## src/rtl/itype_exec_sequencer_pkg.sv

```systemverilog
// itype_exec_sequencer_pkg: shared opcode, state encoding, func3 values and field accessors
package itype_exec_sequencer_pkg;

    localparam logic [6:0] OPC_OPIMM = 7'b0010011;

    typedef enum logic [1:0] {
        IDLE = 2'd0,
        READ = 2'd1,
        EXEC = 2'd2,
        WB   = 2'd3
    } state_t;

    localparam logic [2:0] F3_ADDI  = 3'b000;
    localparam logic [2:0] F3_SLLI  = 3'b001;
    localparam logic [2:0] F3_SLTI  = 3'b010;
    localparam logic [2:0] F3_SLTIU = 3'b011;
    localparam logic [2:0] F3_XORI  = 3'b100;
    localparam logic [2:0] F3_SRXI  = 3'b101;
    localparam logic [2:0] F3_ORI   = 3'b110;
    localparam logic [2:0] F3_ANDI  = 3'b111;

    localparam logic [6:0] F7_ZERO = 7'b0000000;
    localparam logic [6:0] F7_SRA  = 7'b0100000;

    localparam int OPC_LSB = 0;
    localparam int RD_LSB  = 7;
    localparam int F3_LSB  = 12;
    localparam int RS1_LSB = 15;
    localparam int IMM_LSB = 20;
    localparam int F7_LSB  = 25;

    function automatic logic [6:0] f_opcode(input logic [31:0] i);
        return i[OPC_LSB +: 7];
    endfunction

    function automatic logic [4:0] f_rd(input logic [31:0] i);
        return i[RD_LSB +: 5];
    endfunction

    function automatic logic [2:0] f_func3(input logic [31:0] i);
        return i[F3_LSB +: 3];
    endfunction

    function automatic logic [4:0] f_rs1(input logic [31:0] i);
        return i[RS1_LSB +: 5];
    endfunction

    function automatic logic [11:0] f_imm(input logic [31:0] i);
        return i[IMM_LSB +: 12];
    endfunction

    function automatic logic [6:0] f_funct7(input logic [31:0] i);
        return i[F7_LSB +: 7];
    endfunction

endpackage

```

## src/rtl/itype_exec_sequencer_legal_check.sv

```systemverilog
// itype_legal_check: flags non-OP-IMM opcodes and malformed shift-immediate encodings
module itype_legal_check
    import itype_exec_sequencer_pkg::*;
(
    input  logic [31:0] instr,
    output logic        illegal
);

    logic [2:0] func3;
    logic [6:0] funct7;
    logic       bad_opc;
    logic       bad_sll;
    logic       bad_sr;

    assign func3   = f_func3(instr);
    assign funct7  = f_funct7(instr);
    assign bad_opc = f_opcode(instr) != OPC_OPIMM;
    assign bad_sll = func3 == F3_SLLI && funct7 != F7_ZERO;
    assign bad_sr  = func3 == F3_SRXI && funct7 != F7_ZERO && funct7 != F7_SRA;
    assign illegal = bad_opc || bad_sll || bad_sr;

endmodule

```

## src/rtl/itype_exec_sequencer.sv

```systemverilog
// itype_exec_sequencer: four-state controller running one OP-IMM instruction through reg_file and ALU
module itype_exec_sequencer
    import itype_exec_sequencer_pkg::*;
#(
    parameter int CNT_W = 32
) (
    input  logic             clk,
    input  logic             rst_n,
    input  logic             instr_valid,
    input  logic [31:0]      instr,
    output logic             instr_ready,
    output logic [4:0]       rf_raddr,
    input  logic [31:0]      rf_rdata,
    output logic [31:0]      alu_a,
    output logic [11:0]      alu_imm,
    output logic [2:0]       alu_func3,
    output logic [6:0]       alu_opcode,
    input  logic [31:0]      alu_result,
    output logic             rf_we,
    output logic [4:0]       rf_waddr,
    output logic [31:0]      rf_wdata,
    output logic             done,
    output logic             illegal,
    output logic [CNT_W-1:0] retired
);

    state_t            state_q;
    state_t            state_d;
    logic [31:0]       instr_q;
    logic [31:0]       opnd_q;
    logic [31:0]       res_q;
    logic              ill_q;
    logic              ill_w;
    logic [CNT_W-1:0]  retired_q;
    logic              accept;

    itype_legal_check u_legal (
        .instr   (instr),
        .illegal (ill_w)
    );

    assign accept = state_q == IDLE && instr_valid;

    // next-state: illegal instructions skip straight to the write-back slot
    always_comb begin
        state_d = state_q;
        case (state_q)
            IDLE:    state_d = instr_valid ? (ill_w ? WB : READ) : IDLE;
            READ:    state_d = EXEC;
            EXEC:    state_d = WB;
            default: state_d = IDLE;
        endcase
    end

    // state register and datapath latches; reset aborts any instruction in flight
    always_ff @(posedge clk or negedge rst_n) begin
        if (!rst_n) begin
            state_q   <= IDLE;
            instr_q   <= '0;
            opnd_q    <= '0;
            res_q     <= '0;
            ill_q     <= 1'b0;
            retired_q <= '0;
        end else begin
            state_q <= state_d;
            if (accept) begin
                instr_q <= instr;
                ill_q   <= ill_w;
            end
            if (state_q == READ) opnd_q <= rf_rdata;
            if (state_q == EXEC) res_q <= alu_result;
            if (state_q == WB && !ill_q) retired_q <= retired_q + 1'b1;
        end
    end

    assign instr_ready = state_q == IDLE;
    assign rf_raddr    = f_rs1(instr_q);
    assign alu_a       = opnd_q;
    assign alu_imm     = f_imm(instr_q);
    assign alu_func3   = f_func3(instr_q);
    assign alu_opcode  = f_opcode(instr_q);
    assign done        = state_q == WB;
    assign illegal     = done && ill_q;
    assign rf_we       = done && !ill_q && f_rd(instr_q) != 5'd0;
    assign rf_waddr    = f_rd(instr_q);
    assign rf_wdata    = res_q;
    assign retired     = retired_q;

endmodule

```

## config.mk

```make
export PLATFORM = ihp-sg13g2
export DESIGN_NAME = itype_exec_sequencer
export DESIGN_NICKNAME = d
export VERILOG_FILES = /design/src/rtl/itype_exec_sequencer_pkg.sv /design/src/rtl/itype_exec_sequencer_legal_check.sv /design/src/rtl/itype_exec_sequencer.sv
export SDC_FILE = /design/constraint.sdc
export NUM_CORES = 1
export LEC_CHECK = 0
export BUFFER_PORTS_ARGS = -buffer_cell sg13g2_buf_4
export CORE_ASPECT_RATIO = 0.6
export CORE_MARGIN = 20
export CORE_UTILIZATION = 25
export CTS_CLUSTER_SIZE = 4
export DETAILED_ROUTE_END_ITERATION = 10
export PLACE_DENSITY = 0.54
export RECOVER_POWER = 50
export SYNTH_ARGS = -nofsm -noshare
export SYNTH_HDL_FRONTEND = slang
export SYNTH_HIERARCHICAL = 1
export SYNTH_SLANG_ARGS = --single-unit
```

## constraint.sdc

```tcl
create_clock -name clk -period 1.2 [get_ports clk]
set_input_delay 0.06 -clock clk [delete_from_list [all_inputs] [get_ports clk]]
set_output_delay 0.06 -clock clk [all_outputs]
set_load 0.005 [all_outputs]
```

==> results.yml, run 1 <==
worst_setup_path:
  start_kind: "register"
  crit_path_max_incr_delay_ps: 190
  r2r-start: "retired[17]"
  worstPathRequired_ps: 1440
  cp_num_buf_inv: 3
  r2r_setup_slack_ps: 6
  cp_cell_sequence: "nand4_1 -> buf_1 -> buf_1 -> nor4_2 -> buf_4 -> nand4_1 -> xnor2_1"
  reg2reg_to: "retired[24]"
  crit_arrival_ps: 1440
  cp_slowest_cell: "nand4_1"
  critPathCaptureType: "register"
  crit_fanout: 8
  reg2reg_depth: 7
  worstSetupPathType: "register to register"
  path_delay_family: "simple AND/OR/NAND/NOR gates"
grt:
  track_usage: 0.0606
  gr-total-overflow: 0
  grt_start_max_net_pins: 17
  first_global_vias: 4922
  antenna_found_initial: 0
  grt_pass1_wl_um: 38100
synth:
  synth_cell_types: 24
  postSynthCellCount: 349
  netlist_area_um2: 9470
  synth_nets: 448
  synth_flop_cell: "dfrbpq_1"
  ys_seq_area_frac: 0.678
  synth-seq-cells: 131
  syn_area_per_cell_um2: 27.1
  yosys_warnings: 4
detailed_routing:
  drc: 0
  detail-route-antenna-nets: 0
  drt_pass1_iterations: 4
  drt-vias-per-instance: 5.32
  wirelength_um: 25800
  vias: 4273
  drt_iter0_drc: 141
  wl_per_cell_um: 32.2
floorplanning:
  die_h_um: 191
  core_area_um2: 37000
  dieArea_um2: 55500
  io_pins: 231
  initial_utilization: 0.256
  rows: 39
  die_w_um: 291
  tap_cells: 0
clock_network:
  cts-root-buf: "buf_8"
  cts_buffers: 49
  cts.sinks: 131
  clk_pin_slew_ps: 30
  insertion_delay_ps: 370
  clockBufferDepth: 3
  h-tree-depth: 5
  cts_tree: "built"
power:
  p_sw_w: 0.00363
  clockPowerShare: 0.294
  power_density_nw_per_um2: 1140
  power_frac_seq: 0.464
  p_comb_frac: 0.242
  total_power_w: 0.0189
  swShare: 0.192
  irDropWorstVdd_mv: 10.4
  power.internal_w: 0.0153
  p_leak_nw: 1440
layout:
  final_cell_mix: "buf_4, dfrbpq_1, dlygate4sd3_1"
  diodes: 0
  nets: 901
  fin_area_um2: 16500
  area_delta_synth_final_pct: 74.6
  final-seq-area_um2: 6420
  fillers: 2093
  final_common_cell: "buf_4"
  drive_above_1_share: 0.260
  stdcell_count: 803
  multi_input_area_um2: 2960
outcome:
  violations: "max-fanout violations"
  status: "finished with violations"
min_path:
  hold-path-endpoint: "rf_wdata[21]"
  whs_path_depth: 3
  hp-start: "alu_result[21]"
  min_path_type: "input pin to register"
timing:
  tightestPinTransition_ps: 278
  maxSlewViolCount: 0
  finalSetupViolCount: 0
  relSlewSlack: 0.889
  rsz0062_at_grt: "true"
  drv_fanout: 1
  hold_viol_final: 0
  final.setup_skew_ps: 7.01
  fin_crit_ps: 1190
  finalSetupTns_ps: 0
  period_share: 0.995
  fmax_mhz: 838
place:
  dp.final_hpwl_um: 19300
  gp_congestion: 0.563
  io_buffers: 230
  place_area_um2: 13400
  placedCellCount: 644
run:
  drv_cap: 0
## tightest hold or removal path, delay by kind of cell
family                 cells  cell delay (ps)
buffers and inverters      2              440
multiplexers               1              100
## timing repair
item,4_1_cts,5_1_grt
pin swaps,0,12
hold buffers,98,0
setup buffers,2,8
endpoints found under the hold margin,99,0
resized for setup,5,9
endpoints found under the setup margin,3,14
## cell type report
type                       count  area share
sequential                   131       0.388
clock buffer                  49      0.0910
multi-input combinational    202       0.179
inverter                       3    0.000988
clock inverter                 3    0.000988
timing repair buffer         415       0.339
## metrics by stage
step	utilization	hold slack, ps	setup WS, ps
after floorplan	-	157	-1.56
final	0.447	268	6.09
after detailed placement	0.361	256	-31.1
after global placement	0.361	256	32.2
after CTS	0.446	236	5.29
after global routing	0.447	240	-62.5
## state kept, by name, indices dropped and copies added (netlist names)
name,flops
alu_a,32
retired,32
instr_q,32
ill_q,1
state_q,2
rf_wdata,32
## cell families after synthesis
logic type      count (synthesis)  synth area share
compound gates                  2           0.00192
xor+xnor                       32            0.0491
buf+inv                        16            0.0125
flops                         131             0.678
mux                            97             0.186
simple gates                   71            0.0726
## synthesized netlist by cell type, types with 2 or more instances
| cell type | number | area, µm² |
|---|---|---|
| nor3_1 | 2 | 18.1 |
| buf_1 | 12 | 87.1 |
| inv_1 | 3 | 16.3 |
| xnor2_1 | 23 | 334 |
| nor4_2 | 2 | 43.5 |
| dfrbpq_1 | 131 | 6420 |
| nand2_1 | 16 | 116 |
| mux2_1 | 97 | 1760 |
| nand2b_1 | 6 | 54.4 |
| and2_1 | 4 | 36.3 |
| nor2b_1 | 6 | 54.4 |
| nor4_1 | 3 | 32.7 |
| and3_1 | 2 | 25.4 |
| xor2_1 | 9 | 131 |
| nand3_1 | 11 | 99.8 |
| or4_1 | 3 | 43.5 |
| nand4_1 | 8 | 87.1 |
| nor2_1 | 5 | 36.3 |
## power groups by stage
stage / Clock [W] / Sequential [W] / Combinational (W)
after global placement: 0 / 0.00892 / 0.00469
after CTS: 0.00565 / 0.00893 / 0.00493
final: 0.00556 / 0.00877 / 0.00458
after floorplan: 0 / 0.00883 / 0.00173
after detailed placement: 0 / 0.00895 / 0.00468
after global routing: 0.00587 / 0.00893 / 0.00493
## routing by layer
metal / share of wire / vias to the layer above / wire (µm) / global-route usage
Metal3: 0.43 / 10 / 11000 / 0.0945
Metal4: 0.00085 / 0 / 22 / 0
Metal1: - / 2243 / - / -
Metal5: 0 / - / 0 / 0
Metal2: 0.57 / 2020 / 14800 / 0.155
## worst max path at each step
stage                           start  slack, ps           to  cells after the start
final                     retired[17]          6  retired[24]                      7
after global routing       retired[6]        -60  retired[20]                      6
after CTS                 retired[13]          5  retired[24]                      6
after detailed placement   retired[3]        -30  retired[20]                      6
after global placement     retired[1]         30  retired[20]                      6
after floorplan            retired[1]         -2  retired[20]                      5
Power figures use the tool's default switching activity.
==> inputs of run 2 (changes only) <==
--- a/config.mk
+++ b/config.mk
@@ -11,6 +11,7 @@
 export CORE_UTILIZATION = 25
 export CTS_CLUSTER_SIZE = 4
 export DETAILED_ROUTE_END_ITERATION = 10
+export GPL_TIMING_DRIVEN = 0
 export PLACE_DENSITY = 0.54
 export RECOVER_POWER = 50
 export SYNTH_ARGS = -nofsm -noshare
==> results.yml, run 2 (synthesis results as in run 1) <==
layout:
  fillers: 2071
  diodes: 0
  final-seq-area_um2: 6460
  multi_input_area_um2: 2980
  nets: 888
  area_delta_synth_final_pct: 74.3
  final_cell_mix: "buf_4, dfrbpq_1, mux2_1, dlygate4sd3_1, buf_1"
  final_common_cell: "buf_4"
  fin_area_um2: 16500
  drive_above_1_share: 0.382
floorplanning:
  io_pins: 231
  core_area_um2: 37000
  initial_utilization: 0.256
  rows: 39
  die_w_um: 291
  die_h_um: 191
  tap_cells: 0
  dieArea_um2: 55500
grt:
  gr-total-overflow: 0
  antenna_found_initial: 0
  track_usage: 0.0629
  first_global_vias: 4932
  grt_pass1_wl_um: 39000
  grt_start_max_net_pins: 17
timing:
  finalSetupViolCount: 0
  fmax_mhz: 840
  final.setup_skew_ps: 9.70
  fin_crit_ps: 1190
  period_share: 0.992
  drv_fanout: 1
  finalSetupTns_ps: 0
  maxSlewViolCount: 0
  relSlewSlack: 0.896
  tightestPinTransition_ps: 260
  hold_viol_final: 0
  worst_slack_ps: 9.73
  rsz0062_at_grt: "true"
detailed_routing:
  wl_per_cell_um: 33.5
  metal2_length_um: 14600
  wirelength_um: 26500
  drc: 0
  route.metal4.wl_um: 71
  drt-vias-per-instance: 5.33
  drt_pass1_iterations: 4
  metal3WireLength_um: 11800
  drt_iter0_drc: 157
  routed.top_layer: "Metal4"
  detail-route-antenna-nets: 0
  vias: 4213
clock_network:
  cts_buffers: 49
  cts_tree: "built"
  clk_pin_slew_ps: 20
  clockBufferDepth: 3
  cts.sinks: 131
  h-tree-depth: 5
  insertion_delay_ps: 370
  cts-root-buf: "buf_8"
place:
  gp_congestion: 0.562
  place_ws_ps: -224
  dp.final_hpwl_um: 20100
  io_buffers: 230
  place_area_um2: 13000
outcome:
  violations: "max-fanout violations"
  status: "finished with violations"
power:
  irDropWorstVdd_mv: 15.3
  power_density_nw_per_um2: 1170
  p_leak_nw: 1460
  total_power_w: 0.0193
worst_setup_path:
  worstPathRequired_ps: 1140
  r2r-start: "state_q[0]"
  critPathCaptureType: "primary output"
  reg2reg_depth: 7
  r2r_setup_slack_ps: 10
  start_kind: "register"
  crit_fanout: 4
  crit_arrival_ps: 1130
  reg2reg_to: "retired[24]"
  crit_start: "state_q[0]"
  worstSetupPathType: "register to primary output"
min_path:
  min_path_type: "input pin to asynchronous set/reset pin"
run:
  drv_cap: 0
## run 2: cell count changes in the layout (fill, tap and decap cells not counted), sizes merged
cell         previous run  this run
dlygate4sd2            90        27
buf                   276       327
dlygate4sd3            98        97
## run 2: worst max-delay path by stage
stage / endpoint / slack [ps] / cells after the start
2_1_floorplan: retired[20] / -2 / 5
3_3_place_gp: retired[24] / -200 / 5
3_5_place_dp: retired[20] / -220 / 5
4_1_cts: retired[24] / -10 / 7
5_1_grt: rf_we / -60 / 6
6_report: rf_we / 10 / 6
## run 2: critical path: stages (launching register included)
cell      delay (ps)
dfrbpq_2         190
and2_1           110
buf_8             80
buf_1             80
nor2b_2          110
and2_1           100
buf_4             90
## run 2: per-layer routing
layer	vias to the layer above	track usage
Metal1	2217	-
Metal2	1988	0.156
Metal3	8	0.102
Metal4	0	0
Metal5	-	0
## run 2: stage by stage
step,hold slack (ps),std cells,util
final,161,790,0.446
after global routing,218,790,0.446
after CTS,169,778,0.443
after detailed placement,249,611,0.352
after global placement,243,579,0.346
after floorplan,157,349,-
## run 2: area by class of cell
cell class                 instances  area share
clock buffer                      49      0.0912
buffer                            13     0.00693
sequential                       131       0.392
multi-input combinational        202       0.180
inverter                           3    0.000990
clock inverter                     3    0.000990
timing repair buffer             389       0.328
## run 2: where the power goes
group,internal (W),switching (W)
clock,0.00395,0.00164
sequential,0.00829,0.000636
combinational,0.00324,0.00150
total,0.0155,0.00378
## run 2: timing repair
| item | in CTS | in global routing |
|---|---|---|
| setup buffers | 19 | 13 |
| hold endpoints to repair | 97 | 0 |
| hold buffers | 97 | 0 |
| endpoints found under the setup margin | 85 | 65 |
| gates resized for setup | 33 | 17 |
| pin swaps | 14 | 14 |
==> inputs of run 3 (changes only) <==
--- a/config.mk
+++ b/config.mk
@@ -12,7 +12,7 @@
 export CTS_CLUSTER_SIZE = 4
 export DETAILED_ROUTE_END_ITERATION = 10
 export GPL_TIMING_DRIVEN = 0
-export PLACE_DENSITY = 0.54
+export PLACE_DENSITY = 0.53
 export RECOVER_POWER = 50
 export SYNTH_ARGS = -nofsm -noshare
 export SYNTH_HDL_FRONTEND = slang
==> constraint.sdc (replaced) <==
create_clock -name clk -period 1.1 [get_ports clk]
set_input_delay 0.055 -clock clk [delete_from_list [all_inputs] [get_ports clk]]
set_output_delay 0.055 -clock clk [all_outputs]
set_load 0.005 [all_outputs]
==> results.yml, run 3 (synthesis results as in run 1) <==
power:
  power_density_nw_per_um2: 1250
  p_leak_nw: 1440
  irDropWorstVdd_mv: 11.0
  total_power_w: 0.0209
worst_setup_path:
  r2r-start: "retired[3]"
  crit_end: "retired[20]"
  worstSetupPathType: "register to register"
  r2r_setup_slack_ps: -90
  reg2reg_to: "retired[20]"
  cp_num_buf_inv: 0
  reg2reg_depth: 5
  cp_cell_sequence: "and4_1 -> nand2_2 -> nor4_2 -> nand4_1 -> xnor2_1"
  cp_slowest_cell: "nor4_2"
  path_delay_family: "simple AND/OR/NAND/NOR gates"
  critPathCaptureType: "register"
  start_kind: "register"
  crit_path_max_incr_delay_ps: 260
  crit_fanout: 4
  crit_start: "retired[3]"
  crit_arrival_ps: 1430
  cp.depth: 5
  worstPathRequired_ps: 1340
floorplanning:
  tap_cells: 0
  rows: 39
  die_w_um: 291
  die_h_um: 191
  initial_utilization: 0.256
  io_pins: 231
  dieArea_um2: 55500
  core_area_um2: 37000
grt:
  grt_start_max_net_pins: 17
  gr-total-overflow: 0
  antenna_found_initial: 0
  track_usage: 0.0626
  grt_pass1_wl_um: 39400
  first_global_vias: 4917
min_path:
  min_path_type: "input pin to register"
layout:
  finish.utilization: 0.451
  area_delta_synth_final_pct: 76.5
  diodes: 0
  final_cell_mix: "buf_4, dfrbpq_1, mux2_1, dlygate4sd3_1, dlygate4sd2_1"
  nets: 907
  drive_above_1_share: 0.317
  final_common_cell: "buf_4"
outcome:
  status: "finished with violations"
  violations: "max-fanout violations, negative setup slack"
timing:
  fmax_mhz: 840
  drv_fanout: 1
  final.setup_skew_ps: 10.4
  worst_slack_ps: -91.2
  period_share: 1.08
  rsz0062_at_grt: "true"
  relSlewSlack: 0.906
  fin_crit_ps: 1190
  hold_viol_final: 0
  maxSlewViolCount: 0
  finalSetupViolCount: 16
  tightestPinTransition_ps: 237
detailed_routing:
  vias: 4255
  wirelength_um: 26600
  drt-vias-per-instance: 5.25
  wl_per_cell_um: 32.8
  drc: 0
  drt_pass1_iterations: 4
  drt_iter0_drc: 121
  detail-route-antenna-nets: 0
place:
  gp_congestion: 0.555
  io_buffers: 230
  dp.final_hpwl_um: 19900
clock_network:
  insertion_delay_ps: 370
  h-tree-depth: 5
  clk_pin_slew_ps: 30
  cts.sinks: 131
  cts_tree: "built"
  clockBufferDepth: 3
  cts-root-buf: "buf_8"
  cts_buffers: 49
run:
  drv_cap: 0
-- run 3: cell count changes in the layout (fill, tap and decap cells not counted), sizes merged --
cell and delta:
dlygate4sd2 +59, buf -38
-- run 3: worst min-delay path: cells and delay by family --
kind     cells  cell delay (ps)
mux          1              100
buf+inv      2              440
-- run 3: layout make-up --
class                      count  area, µm²
timing repair buffer         408       5570
multi-input combinational    202       3000
clock inverter                 3       16.3
buffer                        13        129
fill                        2081      20300
clock buffer                  51       1520
inverter                       3       16.3
sequential                   131       6460
-- run 3: how the worst min path moves through the flow --
stage | start | endpoint | slack (ps) | cells after the start
2_1_floorplan | rst_n | alu_a[0] | 150 | 0
3_3_place_gp | instr_valid | state_q[1] | 240 | 3
3_5_place_dp | instr_valid | state_q[1] | 240 | 3
4_1_cts | rst_n | alu_a[27] | 220 | 3
5_1_grt | rf_rdata[18] | alu_a[18] | 210 | 3
6_report | rf_rdata[1] | alu_a[1] | 260 | 3
-- run 3: timing repair --
item                                   4_1_cts  5_1_grt
setup buffers                               34       14
hold buffers                                97        0
resized for setup                           48       18
setup endpoints to repair                  104      100
endpoints found under the hold margin       97        0
pin swaps                                   20       19
-- run 3: report_power, final --
group	switching, W	internal [W]
clock network	0.00178	0.00433
registers	0.000606	0.00904
logic	0.00168	0.00342
total	0.00406	0.0168
-- run 3: stage by stage --
step / cells / hold slack (ps) / cell area (µm²) / worst slack [ps] / TNS [ps]
after floorplan: 349 / 152 / 9500 / -68.9 / -196
after global placement: 579 / 239 / 12800 / -299 / -14110
after detailed placement: 612 / 239 / 13100 / -390 / -26470
after CTS: 797 / 220 / 16600 / -104 / -640
after global routing: 811 / 214 / 16700 / -169 / -3790
final: 811 / 262 / 16700 / -91.2 / -696
-- run 3: metal layers --
layer,part of all wire,wire [µm],track usage,vias up
Metal5,0,0,0,-
Metal4,0.0011,28,0,0
Metal3,0.43,11300,0.0992,10
Metal2,0.57,15200,0.158,1987
Metal1,-,-,-,2258
